The PDK used here is IHP SG13G2 with a modified .lib file: the timing, capacitance and power values were changed, while the .lef, .gds and wire RC files are unchanged. All results below are for the modified .lib, and differ from what the original PDK gives.

[src/rtl/ffn_pipe.sv]
// Elastic WIDTH x DEPTH register pipeline with valid/ready handshake, bubble collapse,
// synchronous flush and occupancy count. Optional scan chain when FFN_SCAN_EN is defined.
module ffn_pipe #(
  parameter int WIDTH = 8,
  parameter int DEPTH = 4,
  localparam int OCC_W = $clog2(DEPTH + 1)
) (
  input  logic             CK,
  input  logic             RN,
  input  logic             IN_VALID,
  output logic             IN_READY,
  input  logic [WIDTH-1:0] D,
  output logic             OUT_VALID,
  input  logic             OUT_READY,
  output logic [WIDTH-1:0] Q,
  input  logic             FLUSH,
  output logic [OCC_W-1:0] OCC
`ifdef FFN_SCAN_EN
  ,
  input  logic             SE,
  input  logic             SI,
  output logic             SO
`endif
);

  logic [DEPTH-1:0] v;
  logic [WIDTH-1:0] r [DEPTH];
  logic [OCC_W-1:0] occ_q;

  logic [DEPTH-1:0] adv;
  logic             tail_full;
  logic [DEPTH:0]   vin;
  logic [WIDTH-1:0] din [DEPTH];
  logic [DEPTH-1:0] v_d;
  logic [WIDTH-1:0] r_d [DEPTH];
  logic [DEPTH-1:0] r_en;
  logic             scan_mode;

  function automatic logic [OCC_W-1:0] popcnt(input logic [DEPTH-1:0] x);
    logic [OCC_W-1:0] c;
    c = '0;
    for (int i = 0; i < DEPTH; i++) c = c + OCC_W'(x[i]);
    return c;
  endfunction

  // adv[i] is true when some stage at or after i is empty, or the output drains
  always_comb begin
    tail_full = 1'b1;
    adv = '0;
    for (int i = DEPTH - 1; i >= 0; i--) begin
      tail_full = tail_full & v[i];
      adv[i] = ~tail_full | OUT_READY;
    end
  end

  assign vin = {v, IN_VALID};

  always_comb begin
    din[0] = D;
    for (int i = 1; i < DEPTH; i++) din[i] = r[i-1];
  end

`ifdef FFN_SCAN_EN
  localparam int NCH = DEPTH * (WIDTH + 1);
  logic [NCH-1:0] ch;
  logic [NCH-1:0] ch_sh;

  always_comb begin
    ch = '0;
    for (int i = 0; i < DEPTH; i++) begin
      ch[i*(WIDTH+1)] = v[i];
      ch[i*(WIDTH+1)+1 +: WIDTH] = r[i];
    end
  end

  assign ch_sh     = {ch[NCH-2:0], SI};
  assign SO        = ch[NCH-1];
  assign scan_mode = SE;
`else
  assign scan_mode = 1'b0;
`endif

  always_comb begin
    v_d  = v;
    r_en = '0;
    for (int i = 0; i < DEPTH; i++) begin
      r_d[i] = din[i];
      if (adv[i]) v_d[i] = vin[i];
      // data only moves with a valid word, and flush leaves data untouched
      r_en[i] = adv[i] & vin[i] & ~FLUSH;
    end
    if (FLUSH) v_d = '0;
`ifdef FFN_SCAN_EN
    if (SE) begin
      for (int i = 0; i < DEPTH; i++) begin
        v_d[i] = ch_sh[i*(WIDTH+1)];
        r_d[i] = ch_sh[i*(WIDTH+1)+1 +: WIDTH];
      end
      r_en = '1;
    end
`endif
  end

  always_ff @(posedge CK or negedge RN) begin
    if (!RN) begin
      v     <= '0;
      occ_q <= '0;
      for (int i = 0; i < DEPTH; i++) r[i] <= '0;
    end else begin
      v     <= v_d;
      occ_q <= popcnt(v_d);
      for (int i = 0; i < DEPTH; i++) begin
        if (r_en[i]) r[i] <= r_d[i];
      end
    end
  end

  assign IN_READY  = adv[0] & ~scan_mode;
  assign OUT_VALID = v[DEPTH-1] & ~scan_mode;
  assign Q         = r[DEPTH-1];
  assign OCC       = occ_q;

endmodule

[config.mk]
export PLATFORM = ihp-sg13g2
export DESIGN_NAME = ffn_pipe
export DESIGN_NICKNAME = d
export VERILOG_FILES = /design/src/rtl/ffn_pipe.sv
export SDC_FILE = /design/constraint.sdc
export NUM_CORES = 1
export LEC_CHECK = 0
export ABC_CLOCK_PERIOD_IN_PS = 2200
export BUFFER_PORTS_ARGS = -buffer_cell sg13g2_buf_2
export CAP_MARGIN = 30
export CORE_UTILIZATION = 55
export CTS_BUF_LIST = sg13g2_buf_8
export CTS_CLUSTER_SIZE = 8
export DETAILED_ROUTE_END_ITERATION = 6
export LIB_FILES = /design/modified/sg13g2_stdcell_typ_1p20V_25C.lib
export PLACE_DENSITY = 0.8
export RECOVER_POWER = 50
export SLEW_MARGIN = 25
export SYNTH_ARGS = -nofsm -noshare
export SYNTH_HDL_FRONTEND = slang
export SYNTH_SLANG_ARGS = --single-unit
export TNS_END_PERCENT = 50
[constraint.sdc]
create_clock -name CK -period 2.2 [get_ports CK]
set_clock_uncertainty 0.2 [all_clocks]
set_input_delay 0.55 -clock CK [delete_from_list [all_inputs] [get_ports CK]]
set_output_delay 0.55 -clock CK [all_outputs]
set_load 0.05 [all_outputs]
[ihp-sg13g2_excerpts/config.mk]
# Excerpt of ihp-sg13g2/config.mk
# The design's config.mk overrides what is set with ?=.
export DONT_USE_CELLS += \
sg13g2_lgcp_1 \
sg13g2_sighold \
sg13g2_slgcp_1 \
sg13g2_dfrbp_2
export IO_PLACER_V ?= Metal2
export IO_PLACER_H ?= Metal3
export CORE_MARGIN ?= 17.5
export PLACE_DENSITY ?= 0.65
export MIN_ROUTING_LAYER    ?= Metal2
export MAX_ROUTING_LAYER    ?= Metal5
[ihp-sg13g2_excerpts/tech.lef]
# Excerpt of ihp-sg13g2/lef/sg13g2_tech.lef
LAYER Metal1
  TYPE ROUTING ;
  DIRECTION HORIZONTAL ;
  PITCH 0.42 ;
  WIDTH 0.16 ;
END Metal1
LAYER Metal2
  TYPE ROUTING ;
  DIRECTION VERTICAL ;
  PITCH 0.48 ;
  WIDTH 0.20 ;
END Metal2
LAYER Metal3
  TYPE ROUTING ;
  DIRECTION HORIZONTAL ;
  PITCH 0.42 ;
  WIDTH 0.20 ;
END Metal3
LAYER Metal4
  TYPE ROUTING ;
  DIRECTION VERTICAL ;
  PITCH 0.48 ;
  WIDTH 0.20 ;
END Metal4
LAYER Metal5
  TYPE ROUTING ;
  DIRECTION HORIZONTAL ;
  PITCH 0.42 ;
  WIDTH 0.20 ;
END Metal5
# Excerpt of ihp-sg13g2/lef/sg13g2_stdcell.lef
SITE CoreSite
  CLASS CORE ;
  SIZE 0.48 BY 3.78 ;
END CoreSite
[ihp-sg13g2_excerpts/setRC.tcl]
# Excerpt of ihp-sg13g2/setRC.tcl
# kohm/um and pF/um, for estimates until the routed wires are extracted.
set_layer_rc -layer Metal2 -resistance 2.53519E-03 -capacitance 1.69121E-04
set_layer_rc -layer Metal3 -resistance 1.54329E-03 -capacitance 1.82832E-04
set_layer_rc -layer Metal4 -resistance 6.31424E-04 -capacitance 1.66454E-04
set_layer_rc -layer Metal5 -resistance 6.84051E-04 -capacitance 8.57431E-05
set_wire_rc -signal -resistance 2.07259E-03 -capacitance 1.73072E-04
set_wire_rc -clock -resistance 2.48603E-03 -capacitance 1.44812E-04
[ihp-sg13g2_excerpts/modified/cells.lib]
/* modified .lib: these are not the original PDK's values */
/* An excerpt, not the whole library; the values are the modified ones that the flow read. It holds,
   for a selection of cell families, the type with the most instances after synthesis of run 1. Some
   cells of the worst setup path after synthesis of run 1 are included. Delay tables are given for
   some arcs of that path, cut to the rows and columns near its slews and loads. Where several
   tables fit an arc's edges, the slowest sets its delay; tables that set no delay on this path are
   left out. Further tables are examples, with their first few index points only. Everything else is
   left out. */
/* /design/modified/sg13g2_stdcell_typ_1p20V_25C.lib (modified) */
library (sg13g2_stdcell_typ_1p20V_25C) {
  delay_model : table_lookup;
  capacitive_load_unit (1,pf);
  leakage_power_unit : "1pW";
  time_unit : "1ns";
  voltage_unit : "1V";
  nom_voltage : 1.2;
  power_lut_template (POWER_7x7ds1) {
    variable_1 : input_transition_time;
    variable_2 : total_output_net_capacitance;
  }
  lu_table_template (TIMING_DELAY_7x7ds1) {
    variable_1 : input_net_transition;
    variable_2 : total_output_net_capacitance;
  }
  power_lut_template (passive_POWER_7x1ds1) {
    variable_1 : input_transition_time;
  }
  cell (sg13g2_a21oi_1) {
    area : 9.072;
    cell_leakage_power : 325.115;
    pin (Y) {
      direction : "output";
      function : "!((A1*A2)+B1)";
      max_capacitance : 0.3;
      timing () {
        related_pin : "A1";
        timing_sense : negative_unate;
        timing_type : combinational;
        cell_rise (TIMING_DELAY_7x7ds1) {
          index_1 ("0.0186, 0.0966");
          index_2 ("0.001, 0.0234, 0.039");
          values ( \
            "0.0516012, 0.196573, 0.29561", \
            "0.0799126, 0.232278, 0.331781" \
          );
        }
      }
      internal_power () {
        related_pin : "B1";
        rise_power (POWER_7x7ds1) {
          index_1 ("0.0186, 0.0966, 0.174");
          index_2 ("0.001, 0.0234");
          values ( \
            "0.00266778, 0.00320006", \
            "0.00259707, 0.00290401", \
            "0.00278027, 0.00281295" \
          );
        }
      }
    }
    pin (A1) {
      direction : "input";
      capacitance : 0.00316462;
    }
    pin (A2) {
      direction : "input";
      capacitance : 0.00320196;
    }
    pin (B1) {
      direction : "input";
      capacitance : 0.0030222;
    }
  }
  cell (sg13g2_and2_1) {
    area : 9.072;
    cell_leakage_power : 217.424;
    pin (X) {
      direction : "output";
      function : "(A*B)";
      max_capacitance : 0.3;
      timing () {
        related_pin : "A";
        timing_sense : positive_unate;
        timing_type : combinational;
        cell_rise (TIMING_DELAY_7x7ds1) {
          index_1 ("0.0186, 0.0966, 0.174");
          index_2 ("0.001, 0.0234, 0.039");
          values ( \
            "0.0702754, 0.143187, 0.189512", \
            "0.104396, 0.17834, 0.224584", \
            "0.126788, 0.201607, 0.248091" \
          );
        }
      }
    }
    pin (A) {
      direction : "input";
      capacitance : 0.00363586;
    }
    pin (B) {
      direction : "input";
      capacitance : 0.00362665;
    }
  }
  cell (sg13g2_buf_1) {
    area : 7.2576;
    cell_leakage_power : 166.579;
    pin (X) {
      direction : "output";
      function : "A";
      max_capacitance : 0.3;
    }
    pin (A) {
      direction : "input";
      capacitance : 0.00221812;
    }
  }
  cell (sg13g2_buf_8) {
    area : 23.5872;
    pin (X) {
      direction : "output";
      function : "A";
      max_capacitance : 2.4;
      timing () {
        related_pin : "A";
        timing_sense : positive_unate;
        timing_type : combinational;
        cell_rise (TIMING_DELAY_7x7ds1) {
          index_1 ("0.174, 0.3294");
          index_2 ("0.001, 0.1872, 0.312");
          values ( \
            "0.139566, 0.229222, 0.280698", \
            "0.181536, 0.276459, 0.327518" \
          );
        }
      }
    }
    pin (A) {
      direction : "input";
      capacitance : 0.00839446;
    }
  }
  cell (sg13g2_dfrbpq_1) {
    area : 48.9888;
    cell_leakage_power : 924.034;
    pin (Q) {
      direction : "output";
      function : "IQ";
      max_capacitance : 0.3;
      timing () {
        related_pin : "CLK";
        timing_sense : non_unate;
        timing_type : rising_edge;
        cell_rise (TIMING_DELAY_7x7ds1) {
          index_1 ("0.0186, 0.0966");
          index_2 ("0.001, 0.0234");
          values ( \
            "0.143807, 0.203832", \
            "0.178372, 0.238926" \
          );
        }
      }
    }
    pin (CLK) {
      direction : "input";
      capacitance : 0.00329592;
      internal_power () {
        rise_power (passive_POWER_7x1ds1) {
          index_1 ("0.0186, 0.0966, 0.174");
          values ( \
            "0.0104945, 0.0101275, 0.0101526" \
          );
        }
      }
    }
    pin (D) {
      direction : "input";
      capacitance : 0.00168935;
    }
    pin (RESET_B) {
      direction : "input";
      capacitance : 0.00605313;
    }
    ff (IQ,IQN) {
      clear : "RESET_B'";
      clocked_on : "CLK";
      next_state : "D";
    }
  }
  cell (sg13g2_inv_1) {
    area : 5.4432;
    cell_leakage_power : 94.5048;
    pin (Y) {
      direction : "output";
      function : "!(A)";
      max_capacitance : 0.3;
      timing () {
        related_pin : "A";
        timing_sense : negative_unate;
        timing_type : combinational;
        cell_rise (TIMING_DELAY_7x7ds1) {
          index_1 ("0.0186, 0.0966");
          index_2 ("0.001, 0.0234");
          values ( \
            "0.0170687, 0.0704644", \
            "0.0330617, 0.105725" \
          );
        }
      }
    }
    pin (A) {
      direction : "input";
      capacitance : 0.00392841;
    }
  }
  cell (sg13g2_mux2_1) {
    area : 18.144;
    cell_leakage_power : 364.582;
    pin (X) {
      direction : "output";
      function : "(!S*A0)+(S*A1)";
      max_capacitance : 0.3;
      timing () {
        related_pin : "S";
        timing_sense : negative_unate;
        timing_type : combinational;
        when : "(A0 * !A1)";
        cell_fall (TIMING_DELAY_7x7ds1) {
          index_1 ("0.0186, 0.0966");
          index_2 ("0.001, 0.0234");
          values ( \
            "0.173259, 0.255855", \
            "0.21499, 0.297496" \
          );
        }
      }
      internal_power () {
        related_pin : "S";
        rise_power (POWER_7x7ds1) {
          index_1 ("0.0186, 0.0966, 0.174");
          index_2 ("0.001, 0.0234");
          values ( \
            "0.00662604, 0.00690388", \
            "0.00655936, 0.00682311", \
            "0.00653659, 0.00674865" \
          );
        }
      }
    }
    pin (A0) {
      direction : "input";
      capacitance : 0.00316983;
    }
    pin (A1) {
      direction : "input";
      capacitance : 0.00328846;
    }
    pin (S) {
      direction : "input";
      capacitance : 0.00575735;
    }
  }
  cell (sg13g2_nand3b_1) {
    area : 12.7008;
    cell_leakage_power : 336.31;
    pin (Y) {
      direction : "output";
      function : "!(!A_N*B*C)";
      max_capacitance : 0.3;
      timing () {
        related_pin : "C";
        timing_sense : negative_unate;
        timing_type : combinational;
        cell_rise (TIMING_DELAY_7x7ds1) {
          index_1 ("0.6408, 1.263");
          index_2 ("0.001, 0.0234");
          values ( \
            "0.189097, 0.443931", \
            "0.238748, 0.596241" \
          );
        }
      }
    }
    pin (A_N) {
      direction : "input";
      capacitance : 0.00228924;
    }
    pin (B) {
      direction : "input";
      capacitance : 0.00306228;
    }
    pin (C) {
      direction : "input";
      capacitance : 0.00307954;
    }
  }
  cell (sg13g2_nand4_1) {
    area : 10.8864;
    pin (Y) {
      direction : "output";
      function : "!(A*B*C*D)";
      max_capacitance : 0.3;
      timing () {
        related_pin : "D";
        timing_sense : negative_unate;
        timing_type : combinational;
        cell_fall (TIMING_DELAY_7x7ds1) {
          index_1 ("0.0966, 0.174");
          index_2 ("0.039, 0.0648");
          values ( \
            "0.582182, 0.868274", \
            "0.616006, 0.902055" \
          );
        }
      }
    }
    pin (A) {
      direction : "input";
      capacitance : 0.00295716;
    }
    pin (B) {
      direction : "input";
      capacitance : 0.00310065;
    }
    pin (C) {
      direction : "input";
      capacitance : 0.00311994;
    }
    pin (D) {
      direction : "input";
      capacitance : 0.00308932;
    }
  }
  cell (sg13g2_nor2_1) {
    area : 7.2576;
    cell_leakage_power : 165.018;
    pin (Y) {
      direction : "output";
      function : "!(A+B)";
      max_capacitance : 0.3;
    }
    pin (A) {
      direction : "input";
      capacitance : 0.00413532;
    }
    pin (B) {
      direction : "input";
      capacitance : 0.00396992;
    }
  }
  cell (sg13g2_nor2b_2) {
    area : 12.7008;
    pin (Y) {
      direction : "output";
      function : "!(A+!B_N)";
      max_capacitance : 0.6;
      timing () {
        related_pin : "A";
        timing_sense : negative_unate;
        timing_type : combinational;
        cell_rise (TIMING_DELAY_7x7ds1) {
          index_1 ("0.0186, 0.0966");
          index_2 ("0.001, 0.0468, 0.078");
          values ( \
            "0.0380952, 0.206978, 0.318794", \
            "0.0636186, 0.250781, 0.362771" \
          );
        }
      }
    }
    pin (A) {
      direction : "input";
      capacitance : 0.00771344;
    }
    pin (B_N) {
      direction : "input";
      capacitance : 0.00364544;
    }
  }
  cell (sg13g2_o21ai_1) {
    area : 9.072;
    cell_leakage_power : 252.014;
    pin (Y) {
      direction : "output";
      function : "!((A1+A2)*B1)";
      max_capacitance : 0.3;
      timing () {
        related_pin : "A1";
        timing_sense : negative_unate;
        timing_type : combinational;
        cell_rise (TIMING_DELAY_7x7ds1) {
          index_1 ("0.0186, 0.0966, 0.174");
          index_2 ("0.001, 0.0234, 0.039");
          values ( \
            "0.0701836, 0.234808, 0.347533", \
            "0.100116, 0.268834, 0.381856", \
            "0.119578, 0.297953, 0.411389" \
          );
        }
      }
    }
    pin (A1) {
      direction : "input";
      capacitance : 0.00401214;
    }
    pin (A2) {
      direction : "input";
      capacitance : 0.00397531;
    }
    pin (B1) {
      direction : "input";
      capacitance : 0.00381946;
    }
  }
  cell (sg13g2_or2_1) {
    area : 9.072;
    cell_leakage_power : 261.961;
    pin (X) {
      direction : "output";
      function : "(A+B)";
      max_capacitance : 0.3;
      timing () {
        related_pin : "A";
        timing_sense : positive_unate;
        timing_type : combinational;
        cell_rise (TIMING_DELAY_7x7ds1) {
          index_1 ("0.0186, 0.0966, 0.174");
          index_2 ("0.001, 0.0234, 0.039");
          values ( \
            "0.0484754, 0.105213, 0.142566", \
            "0.0804361, 0.137624, 0.175022", \
            "0.101047, 0.158983, 0.196346" \
          );
        }
      }
    }
    pin (A) {
      direction : "input";
      capacitance : 0.00241938;
    }
    pin (B) {
      direction : "input";
      capacitance : 0.00225118;
    }
  }
  cell (sg13g2_xnor2_1) {
    area : 14.5152;
    cell_leakage_power : 440.173;
    pin (Y) {
      direction : "output";
      function : "!(A^B)";
      max_capacitance : 0.3;
      timing () {
        related_pin : "A";
        timing_sense : non_unate;
        timing_type : combinational;
        cell_rise (TIMING_DELAY_7x7ds1) {
          index_1 ("0.0186, 0.0966, 0.174");
          index_2 ("0.001, 0.0234, 0.039");
          values ( \
            "0.0456927, 0.156589, 0.232131", \
            "0.0688278, 0.18361, 0.259458", \
            "0.0831996, 0.206948, 0.283452" \
          );
        }
      }
    }
    pin (A) {
      direction : "input";
      capacitance : 0.00702724;
    }
    pin (B) {
      direction : "input";
      capacitance : 0.00636039;
    }
  }
}
# results with the modified .lib
## Yosys cells after proc, flatten, opt, wreduce, memory -nomap -nowiden

Index checks and enable logic that the tools add are counted.

- Muxes and demuxes: 5
- Bitwise operators: 20
- Add/sub/neg operators: 3

Operators with widths:

| operator | count |
|---|---|
| AND 1 bit | 11 |
| NOT 1 bit | 5 |
| two-way mux 1 bit | 4 |
| two-way mux 4 bit | 1 |
| bitwise OR 1 bit | 4 |
| adder 2 x 1 -> 3 bit | 1 |
| adder 3 x 1 -> 3 bit | 1 |
| adder 1 x 1 -> 2 bit | 1 |

- Register bits after elaboration: 39
- Output and inout port bits: 13
- Input port bits: 13
- Word-level logic and storage cells: 34

## Depth between registers and ports, before layout

Gate-level depths: netlist of run 1.

- Word-level depth: 10
- Gate-level depth with buffers: 5
- Depth with buffers taken out: 4

## Worst setup path before layout of run 1

Ideal clock, no wire load.

- Path type: input-to-reg
- From: input OUT_READY
- To: register r (netlist bit din[16])
- Path slack: -0.246 ns
- Stages: 5
- Data required time: 1.885 ns
- Library setup time: 0.115 ns
- Path buffers: 1
- Arrival: 2.131 ns
- Cell sequence: nor2b_2 nand4_1 nand3b_1 buf_8 mux2_1

- Cells in the longest elaborated chain, start to end: 3

RTL lines:

| element | RTL line | RTL |
|---|---|---|
| start: declaration | 14 | `input logic OUT_READY,` |
| bitwise OR 1 bit | 52 | `adv[i] = ~tail_full \| OUT_READY;` |
| net IN_READY | 11 | `output logic IN_READY,` |
| AND 1 bit (2 in series) | 90 | `r_en[i] = adv[i] & vin[i] & ~FLUSH;` |
| end signal: indexed assignment | 113 | `if (r_en[i]) r[i] <= r_d[i];` |
| end: declaration | 27 | `logic [WIDTH-1:0] r [DEPTH];` |

The timed path passes the listed nets, and every way through them passes these cells.
A chain may end at the register's enable or synchronous reset.

## Worst setup path after layout of run 1

- From: input OUT_READY
- To: output IN_READY

- Cells in the longest elaborated chain, start to end: 1

RTL lines:

| element | RTL line |
|---|---|
| bitwise OR 1 bit | 52 |
| end: declaration | 11 |

Every way passes these cells.

## The excerpt's cells in the synthesized netlist of run 1

Cells by type:

| cell | count | total area (µm²) |
|---|---|---|
| dfrbpq_1 | 39 | 1,910.6 |
| mux2_1 | 32 | 580.6 |
| a21oi_1 | 7 | 63.5 |
| buf_1 | 5 | 36.3 |
| nand3b_1 | 4 | 50.8 |
| nor2_1 | 3 | 21.8 |
| inv_1 | 3 | 16.3 |
| xnor2_1 | 2 | 29.0 |
| nand4_1 | 2 | 21.8 |
| buf_8 | 1 | 23.6 |
| nor2b_2 | 1 | 12.7 |
| and2_1 | 1 | 9.1 |
| o21ai_1 | 1 | 9.1 |
| or2_1 | 1 | 9.1 |
| other types (9) | 13 | 130.6 |
| all cells | 115 | 2,924.8 |

## Slew, load and delay along the worst setup path after synthesis of run 1

Ideal clock, no wire load.

- Path type: input-to-reg
- Arrival at the input port: 0.5500 ns

Arcs:

| cell | timing arc | edge in and out | input slew (ns) | fanout | load capacitance (pF) | cell delay (ns) | output arrival (ns) |
|---|---|---|---|---|---|---|---|
| nor2b_2 | A->Y | fall->rise | 0.0000 | 6 | 0.0210 | 0.1037 | 0.6537 |
| nand4_1 | D->Y | rise->fall | 0.1311 | 3 | 0.0561 | 0.7870 | 1.4406 |
| nand3b_1 | C->Y | fall->rise | 0.8804 | 1 | 0.0085 | 0.3072 | 1.7479 |
| buf_8 | A->X | rise->rise | 0.2690 | 8 | 0.0465 | 0.1879 | 1.9358 |
| mux2_1 | S->X | rise->fall | 0.0552 | 1 | 0.0017 | 0.1954 | 2.1312 |

- Arrival: 2.1312 ns
- Data required time: 1.8852 ns
- Path slack: -0.2460 ns

# results with the modified .lib
==> metrics.txt, run 1 <==
PortBufs 25; post-synthesis sequential area ratio between 60% and 70%; CP max FO 6; CP endpoint kind output port; Min Clock Period, post-route 2.13 ns; Clock Latency Late Sink around 0.2 ns; P_leak about 270 nW; Top delay family on crit path simple AND/OR/NAND/NOR gates; Core ar. around 4900 µm²; area delta synth->final 14.6%; total die area about 12,000 µm²; H-tree Lvls 3; cell area after layout 3350 µm²; num tapcells 0; drc violations 0; Cells after DPL 141; Metal4 Track Usage GR 0%; Syn Std Cell Area around 3000 µm²; largest net degree at the start of global routing 9; Pwr Total roughly 1.9 mW; first-pass GRT wire length approximately 6000 µm; Initial Util roughly three fifths; Post-Syn Nets approximately 130; simple-gate portion of the synthesized area under 10%; Seq cells post-synth 39; Mapped Cells about 120; Yosys cell types 23; worst vdd ir slightly below 4000 µV; Critical Path Slowest Stage Cell nand4_1; P per Cell Area 557 nW/µm²; largest stage delay on the critical path 0.34 ns; row count 18; f_max 0.469 GHz; Vias about 920; Root Buffer buf_8; slew margin rel. about three quarters; xor and xnor area share after synthesis under 10%; Metal3 global-route usage about 8.6%; routed vias/inst 6.11; Slew @ Worst Pin roughly 0.67 ns; non-filler cells, final roughly 150; grt Metal2 use between 10% and 20%; cts bufs inserted 9; final setup TNS 0 ns; Worst EP arrival 1.38 ns; critical-path cell list buf_2 -> nor2b_2 -> nand4_1 -> buf_2; WHS roughly 0.13 ns; clk buf depth 2; DIE HEIGHT ~110 µm; Routed wire per std cell ~25 µm; Critical Path RT between 1 and 1.5 ns; post-synthesis compound-gate area fraction under 10%; min-delay worst type reg -> reg; antenna cells 0; number of global-route vias before repair 1,002; crit path kind in -> out; commonest non-fill, non-tap cell in the layout dfrbpq_1; CTS Hold Bufs 0; Final setup viols 0; dpl cell area roughly 3100 µm²; clock transition at the registers of the reported paths roughly 0.030 ns; CP dominant cell by count buf_2; share of cells above drive strength 1 about a fifth; max cap viols 0; DRC violation total after the first TritonRoute iteration 50; Total GRT Usage about 5.3%; Slew Limit Fails 0; initial antenna violation count 0; ys flop type dfrbpq_1; I/O Pins 26; gpl congestion 0.490; Hold Fails Final Rpt 0; Post-Syn Area per Cell 25.4 µm²; Pre-antenna DRT Iters 4; Setup Buffers After CTS 0; final wirelength 3810 µm; final layout net count 165; crit start category input port; Crit path buffers/inverters 2; CTS tree built; mux share of post-synthesis cell area 19.9%; Yosys warnings 1; post-cts sizing count 0; grt peak-use layer Metal2; post-route ant nets 0; die width between 100 and 150 µm; max-fanout violation count 0; outcome complete, no violations; largest family of logic cells by synthesized area multiplexers; clock sinks 39; Detailed Place HPWL just under 3000 µm; Final period util a little over nine tenths; total congestion overflow 0; commonest cells after routing, fill and taps aside dfrbpq_1 (39), mux2_1 (32), buf_2 (22); RSZ-0062 raised after global routing false
synthesized netlist by cell type (all sizes together), types with 2 or more instances:
library cell	number	area, µm²
a21oi	7	63.5
buf	7	68.9
dfrbpq	39	1910
inv	3	16.3
mux2	32	581
nand2b	2	18.1
nand3	2	18.1
nand3b	4	50.8
nand4	2	21.8
nor2	3	21.8
nor2b	3	30.8
nor4	2	21.8
xnor2	2	29.0
registers in the layout, indices dropped and copies added, names as in the netlist:
signal  count
din        24
Q           8
v           4
OCC         3
area by class of cell:
| cell class | instances | area (µm²) |
|---|---|---|
| repair buffers | 33 | 279 |
| clock buffers | 9 | 212 |
| multi-input cells | 66 | 929 |
| clock inverters | 1 | 5.44 |
| inverters | 3 | 16.3 |
| fillers | 216 | 1580 |
| flip-flops and latches | 39 | 1910 |
cell families (layout without fill, tap and decap cells):
logic type / after synthesis / count (layout)
flops: 39 / 39
mux: 32 / 32
simple gates: 22 / 22
buf+inv: 10 / 46
compound gates: 9 / 9
xor+xnor: 3 / 3
stage by stage:
step / setup WS (ns) / util (%)
finish: 0.0681 / 68.0
global route: 0.0239 / 68.0
floorplan: -0.213 / -
detailed placement: 0.0983 / 63.7
CTS: 0.0961 / 68.1
global placement: 0.174 / 63.7
metal layers:
metal	share of wire [%]	wire length, µm
Metal3	47	1770
Metal2	53	2000
Metal4	0.81	31
Metal5	0	0
where the power goes:
part	internal [mW]	switching (mW)
clock	0.238	0.186
sequential	1.13	0.0625
combinational	0.0959	0.150
total	1.47	0.399
worst reg2reg max path, stage by stage, from the launching register on:
cell      delay, ns
dfrbpq_1       0.21
buf_1          0.16
nand3_1        0.12
nand3b_1       0.59
mux2_1         0.32
worst paths after layout:
path / start / to / slack, ns / cells after the start
max in group asynchronous: RN / din[0]$_DFFE_PN0P_ / 1.00 / 2
worst max register to register: v[2]$_DFF_PN0_ / din[12]$_DFFE_PN0P_ / 0.47 / 4
worst max-delay path: OUT_READY / IN_READY / 0.07 / 4
worst min-delay path: din[6]$_DFFE_PN0P_ / din[6]$_DFFE_PN0P_ / 0.13 / 1
worst min register to register: din[6]$_DFFE_PN0P_ / din[6]$_DFFE_PN0P_ / 0.13 / 1
min in group asynchronous: RN / din[11]$_DFFE_PN0P_ / 0.42 / 1
Note: power is estimated with default switching activity, not from simulation.
==> run 2, diff against run 1 <==
--- a/config.mk
+++ b/config.mk
@@ -5,6 +5,7 @@
 export SDC_FILE = /design/constraint.sdc
 export NUM_CORES = 1
 export LEC_CHECK = 0
+export ABC_AREA = 1
 export ABC_CLOCK_PERIOD_IN_PS = 2200
 export BUFFER_PORTS_ARGS = -buffer_cell sg13g2_buf_2
 export CAP_MARGIN = 30
@@ -14,7 +15,6 @@
 export DETAILED_ROUTE_END_ITERATION = 6
 export LIB_FILES = /design/modified/sg13g2_stdcell_typ_1p20V_25C.lib
 export PLACE_DENSITY = 0.8
-export RECOVER_POWER = 50
 export SLEW_MARGIN = 25
 export SYNTH_ARGS = -nofsm -noshare
 export SYNTH_HDL_FRONTEND = slang
==> constraint.sdc (replaced) <==
create_clock -name CK -period 2.2 [get_ports CK]
set_clock_uncertainty 0.2 [all_clocks]
set_input_delay 0.11 -clock CK [delete_from_list [all_inputs] [get_ports CK]]
set_output_delay 0.11 -clock CK [all_outputs]
set_load 0.05 [all_outputs]
# results with the modified .lib
==> run 2 against run 1 <==
Against the previous run:
- first-iteration DRC count down 12%
- area after synthesis decreased by 1.4%
- non-clock buffer count grew 11
- critical path type is now in -> reg
- largest power group unchanged
- core utilization grew 3.7 points
- die area down 0.97%
- sequential share of layout area down 2.6 points
- largest cell class unchanged
- final cell count increased by 24%
- final area is 4.8% higher
==> metrics.txt, run 2 <==
number of global-route vias before repair 1,045 (+4.3%); Critical Path RT 2.09 ns (+0.64 ns); top post-synthesis cells by count dfrbpq_1 (39), nor2_1 (21), a21oi_1 (19), inv_1 (19), mux2_1 (16); Synth top area share 66.3% (+0.95 points); Root Buffer buf_8; Pint 1.41 mW (-4.0%); max cap viols 0 (unchanged); CP max FO 6 (unchanged); largest net degree at the start of global routing 9 (unchanged); post-synthesis compound-gate area fraction 7.30% (+4.3 points); Post-Syn Area per Cell 21.0 µm² (-17%); Core ar. 4900 µm² (-0.66%); area delta synth->final 21.8%; first-pass GRT wire length 6160 µm (-0.11%); leading cell types by total area after synthesis dfrbpq_1 (66%), mux2_1 (10%), a21oi_1 (6.0%); Clock Latency Late Sink 0.20 ns (about the same); DRC violation total after the first TritonRoute iteration 44 (-12%); total congestion overflow 0 (unchanged); commonest cells after routing, fill and taps aside dfrbpq_1 (39), buf_2 (26), nor2_1 (21); post-synthesis sequential area ratio 66.3% (+0.95 points); Post-Syn Nets 150 (+17%); Mapped Cells 137 (+19%); outcome complete, no violations; final setup TNS 0 ns (unchanged); max-fanout violation count 0 (unchanged); antenna cells 0 (unchanged); DIE HEIGHT 107 µm (-0.49%); CP endpoint kind register; Seq cells post-synth 39 (unchanged); Final period util 77.8% (-19 points); Vias 1,000 (+8.3%); clock sinks 39 (unchanged); WHS 0.0657 ns (-0.0640 ns); mux share of post-synthesis cell area 10.1% (-9.8 points); Worst EP arrival 1.60 ns (+0.22 ns); final core occ 71.7% (+3.7 points); ys flop type dfrbpq_1; row count 18 (unchanged); total die area 11,500 µm² (-0.97%); WL Metal2 2070 µm (+3.2%); Detailed Place HPWL 2980 µm (+0.75%); commonest non-fill, non-tap cell in the layout dfrbpq_1; cts bufs inserted 9 (unchanged); PortBufs 25 (unchanged); Yosys cell types 19 (-17%); drc violations 0 (unchanged); slew margin rel. 88.0% (+15 points); RSZ-0062 raised after global routing false; Total GRT Usage 5.07% (-0.18 points); top cell type by total area after synthesis dfrbpq_1; clock transition at the registers of the reported paths 0.03 ns (about the same); CTS tree built; Hold Fails Final Rpt 0 (unchanged); max reg flops 24 (unchanged); Syn Std Cell Area 2880 µm² (-1.4%); clk buf depth 2 (unchanged); switching pwr 0.405 mW (+1.5%); combinational power share 14.6% (+1.4 points); simple-gate portion of the synthesized area 9.44% (+2.0 points); count leader, synth dfrbpq_1; Cells after DPL 167 (+18%); routed vias/inst 5.35 (-13%); final layout net count 201 (+22%); routed wl Metal4 23 µm (-26%); Slew Limit Fails 0 (unchanged); Routed wire per std cell 20.0 µm (-21%); Flop pwr share 62.2% (-1.9 points); sw frac 22.3% (+0.95 points); Yosys warnings 1 (unchanged); Final setup viols 0 (unchanged); xor and xnor area share after synthesis 1.51% (+0.022 points); crit start category input port; Min Clock Period, post-route 1.71 ns (-0.421 ns); P_leak 245 nW (-9.9%); clock power share 23.2% (+0.5 points); largest family of logic cells by synthesized area multiplexers; P per Cell Area 517 nW/µm² (-7.2%); Pre-antenna DRT Iters 4 (unchanged); crit path kind in -> reg; post-route ant nets 0 (unchanged); num tapcells 0 (unchanged); H-tree Lvls 3 (unchanged); worst vdd ir 3370 µV (-13%); I/O Pins 26 (unchanged); Place WS 0.669 ns (+0.571 ns); WL Metal3 1650 µm (-6.9%); initial antenna violation count 0 (unchanged); PnR worst setup slack 0.489 ns (+0.421 ns); share of cells above drive strength 1 22.5% (+1.3 points); f_max 0.584 GHz (+25%); Initial Util 58.9% (-0.46 points); die width 107 µm (-0.49%); min-delay worst type in -> reg; Slew @ Worst Pin 0.301 ns (-0.371 ns); gpl congestion 0.489 (-0.20%); non-filler cells, final 187 (+24%); final wirelength 3740 µm (-1.7%)
[run 2: cell count changes after synthesis, moves of 2 or more]
cell	delta
nor2_1	+18
inv_1	+16
mux2_1	-16
a21oi_1	+12
nand3b_1	-4
nand2_2	+3
a21oi_2	+2
buf_1	-2
nand2b_1	-2
nand4_1	-2
nor2b_1	-2
nor4_1	-2
[run 2: final cells by class]
class	count	area, µm²
Clock buffer	9	212
Clock inverter	1	5.44
Fill cell	203	1390
Inverter	20	111
Multi-Input combinational cell	74	816
Sequential cell	39	1910
Timing Repair Buffer	44	457
[run 2: cell families (layout without fill, tap and decap cells)]
family	count (synthesis)	in the layout
flip-flops	39	39
AND/OR/NAND/NOR	33	33
buffers and inverters	24	74
AO/OA/AOI/OAI	22	22
multiplexers	16	16
XOR/XNOR	3	3
[run 2: per-layer routing]
layer   track usage (%)  part of all wire [%]  up-vias
Metal3             7.66                    44        4
Metal5                0                     0        -
Metal2             13.3                    55      416
Metal1                -                     -      580
Metal4                0                  0.61        0
[run 2: power groups by stage]
stage,clock [mW],combinational (mW),sequential (mW)
4_1_cts,0.429,0.270,1.13
6_report,0.420,0.265,1.13
3_3_place_gp,0,0.255,1.13
2_1_floorplan,0,0.0839,1.23
5_1_grt,0.449,0.288,1.14
3_5_place_dp,0,0.261,1.14
[run 2: critical path: stages]
cell,delay (ns)
dlygate4sd3_1,0.43
buf_2,0.13
nor2_1,0.25
inv_1,0.07
nor3_1,0.20
a21oi_2,0.07
xnor2_1,0.13
nand2_2,0.10
xnor2_1,0.09
[run 2: final timing paths]
kind,startpoint,to,slack (ns),cells past startpoint
worst max-delay path,FLUSH,OCC[1]$_DFF_PN0_,0.49,9
worst min-delay path,IN_VALID,v[0]$_DFF_PN0_,0.07,5
worst max register to register,v[2]$_DFF_PN0_,din[20]$_DFFE_PN0P_,0.65,5
worst min register to register,din[14]$_DFFE_PN0P_,din[6]$_DFFE_PN0P_,0.08,2
max in group asynchronous,RN,OCC[1]$_DFF_PN0_,0.79,4
min in group asynchronous,RN,din[20]$_DFFE_PN0P_,0.39,2
[run 2: repair_timing]
item	CTS	global route
hold buffers	10	0
hold endpoints to repair	16	0
setup buffers	0	0
resized for setup	0	0
[run 2: metrics by stage]
| stage | power, mW | instance area [µm²] |
|---|---|---|
| after floorplan | 1.31 | 2880 |
| after global placement | 1.39 | 3130 |
| after detailed placement | 1.40 | 3130 |
| after CTS | 1.83 | 3510 |
| after global routing | 1.88 | 3510 |
| final | 1.81 | 3510 |
==> run 3, diff against run 2 <==
--- a/config.mk
+++ b/config.mk
@@ -6,15 +6,15 @@
 export NUM_CORES = 1
 export LEC_CHECK = 0
 export ABC_AREA = 1
-export ABC_CLOCK_PERIOD_IN_PS = 2200
+export ABC_CLOCK_PERIOD_IN_PS = 1530
 export BUFFER_PORTS_ARGS = -buffer_cell sg13g2_buf_2
 export CAP_MARGIN = 30
-export CORE_UTILIZATION = 55
+export CORE_UTILIZATION = 51
 export CTS_BUF_LIST = sg13g2_buf_8
 export CTS_CLUSTER_SIZE = 8
 export DETAILED_ROUTE_END_ITERATION = 6
 export LIB_FILES = /design/modified/sg13g2_stdcell_typ_1p20V_25C.lib
-export PLACE_DENSITY = 0.8
+export PLACE_DENSITY = 0.78
 export SLEW_MARGIN = 25
 export SYNTH_ARGS = -nofsm -noshare
 export SYNTH_HDL_FRONTEND = slang
==> constraint.sdc (replaced) <==
create_clock -name CK -period 1.53 [get_ports CK]
set_clock_uncertainty 0.2 [all_clocks]
set_input_delay 0.0765 -clock CK [delete_from_list [all_inputs] [get_ports CK]]
set_output_delay 0.0765 -clock CK [all_outputs]
set_load 0.05 [all_outputs]
# results with the modified .lib
==> run 3 against run 2 <==
Against the previous run:
- clock power up 52%
- non-clock buffer count up 3
- final area up 1.8%
- final cell count up 4.8%
- sequential share of layout area down 0.91 points
- worst setup slack worse by 0.43 ns
==> metrics.txt, run 3 (same netlist as run 2, synthesis figures left out) <==
clock transition at the registers of the reported paths 0.03 ns (about the same); flop2flop setup slack 0.06 ns (-0.59 ns); non-filler cells, final 196 (+4.8%); gpl congestion 0.474 (-3.1%); cell area after layout 3580 µm² (+1.8%); Pint 2.04 mW (+45%); drc violations 0 (unchanged); slew margin rel. 88.4% (+0.44 points); combinational power share 14.6% (about the same); WHS Path Cells 5 (unchanged); Crit path buffers/inverters 0 (-3); PortBufs 25 (unchanged); Final setup viols 0 (unchanged); antenna cells 0 (unchanged); clk buf depth 2 (unchanged); total congestion overflow 0 (unchanged); commonest non-fill, non-tap cell in the layout dfrbpq_1; Slew @ Worst Pin 0.290 ns (-0.0110 ns); sw frac 23.0% (+0.70 points); clock sinks 39 (unchanged); max cap viols 0 (unchanged); Hold Fails Final Rpt 0 (unchanged); Critical Path RT 1.42 ns (-0.67 ns); Root Buffer buf_8; Initial Util 53.6% (-5.2 points); post-route ant nets 0 (unchanged); Pre-antenna DRT Iters 4 (unchanged); critical-path cell list nand3_1 -> nor2_2 -> nand2_2 -> nand2_2 -> mux2_1; CTS tree built; Routed wire per std cell 20.2 µm (+0.99%); area delta synth->final 24.0%; Detailed Place HPWL 3010 µm (+0.96%); initial antenna violation count 0 (unchanged); clock power share 24.1% (+0.9 points); routed vias/inst 5.33 (-0.39%); worst vdd ir 2600 µV (-23%); Top delay family on crit path simple AND/OR/NAND/NOR gates; max-fanout violation count 0 (unchanged); dpl cell area 3160 µm² (+0.75%); Min Clock Period, post-route about 1.5 ns; switching pwr 0.609 mW (+50%); number of fill cells 245 (+21%); DRC violation total after the first TritonRoute iteration 23 (-48%); final wirelength 3960 µm (+5.9%); Crit Reg-Reg Endpoint din[17]$_DFFE_PN0P_; Total GRT Usage 5.03% (-0.043 points); H-tree Lvls 3 (unchanged); Vias 1,044 (+4.4%); min-delay worst type in -> reg; total die area 12,100 µm² (+5.3%); Hold Startpoint IN_VALID; DIE HEIGHT 110 µm (+2.6%); Flop pwr share 61.3% (-0.9 points); Critical Path Slowest Stage Cell mux2_1; Slew Limit Fails 0 (unchanged); die width 110 µm (+2.6%); Clock Latency Late Sink 0.20 ns (about the same); largest stage delay on the critical path 0.26 ns (-0.17 ns); P per Cell Area 740 nW/µm² (+43%); Core ar. 5380 µm² (+9.8%); cts bufs inserted 9 (unchanged); number of global-route vias before repair 1,107 (+5.9%); P_leak 312 nW (+27%); Final period util a little over nine tenths; Cells after DPL 169 (+1.2%); f_max a little under 0.7 GHz; largest net degree at the start of global routing 9 (unchanged); crit path kind reg -> reg; FF-to-FF path depth 5 (unchanged); Worst EP arrival 1.36 ns (-0.24 ns); CP endpoint kind register; commonest cells after routing, fill and taps aside dfrbpq_1 (38), inv_1 (26), buf_2 (26); first-pass GRT wire length 6670 µm (+8.2%); CP dominant cell by count nand2_2; crit start category register; share of cells above drive strength 1 22.4% (about the same); reg2reg start v[2]$_DFF_PN0_; final layout net count 204 (+1.5%); outcome complete, no violations; CP max FO 8 (+2); I/O Pins 26 (unchanged); row count 19 (+1); max reg flops 24 (unchanged); num tapcells 0 (unchanged); hold path endpoint v[0]$_DFF_PN0_
## run 3: changes by cell type in the layout (fill, tap and decap cells not counted)
| cell | previous run | this run |
|---|---|---|
| buf_1 | 8 | 10 |
| buf_4 | 0 | 1 |
| dfrbpq_1 | 39 | 38 |
| dfrbpq_2 | 0 | 1 |
| inv_1 | 20 | 26 |
## run 3: area by class of cell
| cell class | count | area, µm² | share of cell area (%) |
|---|---|---|---|
| sequential | 39 | 1910 | 53.5 |
| multi-input combinational | 74 | 816 | 22.8 |
| timing repair buffer | 47 | 486 | 13.6 |
| clock buffer | 9 | 212 | 5.94 |
| inverter | 20 | 111 | 3.09 |
| clock inverter | 7 | 38.1 | 1.07 |
## run 3: through the flow
| step | setup slack (ns) | power [mW] | TNS, ns | hold WS, ns | utilization [%] |
|---|---|---|---|---|---|
| after global routing | -0.00627 | 2.76 | -0.0227 | 0.0535 | 66.5 |
| final | 0.0585 | 2.65 | 0 | 0.0354 | 66.5 |
| after global placement | 0.112 | 2.00 | 0 | 0.0694 | 58.7 |
| after floorplan | -0.156 | 1.89 | -1.25 | -0.0381 | - |
| after detailed placement | 0.0680 | 2.02 | 0 | 0.0705 | 58.7 |
| after CTS | 0.0619 | 2.67 | 0 | 0.0259 | 66.4 |
## run 3: what timing repair did
item	4_1_cts	5_1_grt
setup buffers	0	1
hold buffers	10	0
setup endpoints to repair	0	9
hold endpoints to repair	14	0
resized for setup	0	0
## run 3: layer usage
metal   wire [µm]  vias to the layer above  track usage, %  share of wire (%)
Metal3       1580                        2            7.22                 40
Metal1          -                      586               -                  -
Metal2       2360                      456            13.8                 60
Metal4         10                        0               0               0.25
Metal5          0                        -               0                  0
## run 3: power groups by stage
stage | registers (mW) | clock network, mW | logic (mW)
final | 1.62 | 0.637 | 0.386
after global routing | 1.64 | 0.694 | 0.421
after CTS | 1.63 | 0.654 | 0.393
after detailed placement | 1.64 | 0 | 0.379
after global placement | 1.63 | 0 | 0.369
after floorplan | 1.77 | 0 | 0.121
## run 3: worst min-delay path, cell delays in order
cell and delay (ns):
buf_2 0.07, inv_1 0.03, nor2_1 0.10, a21oi_2 0.10
inv_1 0.04
## run 3: worst max path at each step
| stage | cells past startpoint | end | from |
|---|---|---|---|
| 5_1_grt | 5 | din[16]$_DFFE_PN0P_ | v[2]$_DFF_PN0_ |
| 4_1_cts | 5 | din[23]$_DFFE_PN0P_ | v[2]$_DFF_PN0_ |
| 2_1_floorplan | 6 | din[16]$_DFFE_PN0P_ | v[3]$_DFF_PN0_ |
| 3_5_place_dp | 5 | din[23]$_DFFE_PN0P_ | v[2]$_DFF_PN0_ |
| 3_3_place_gp | 5 | din[21]$_DFFE_PN0P_ | v[2]$_DFF_PN0_ |
| 6_report | 5 | din[17]$_DFFE_PN0P_ | v[2]$_DFF_PN0_ |
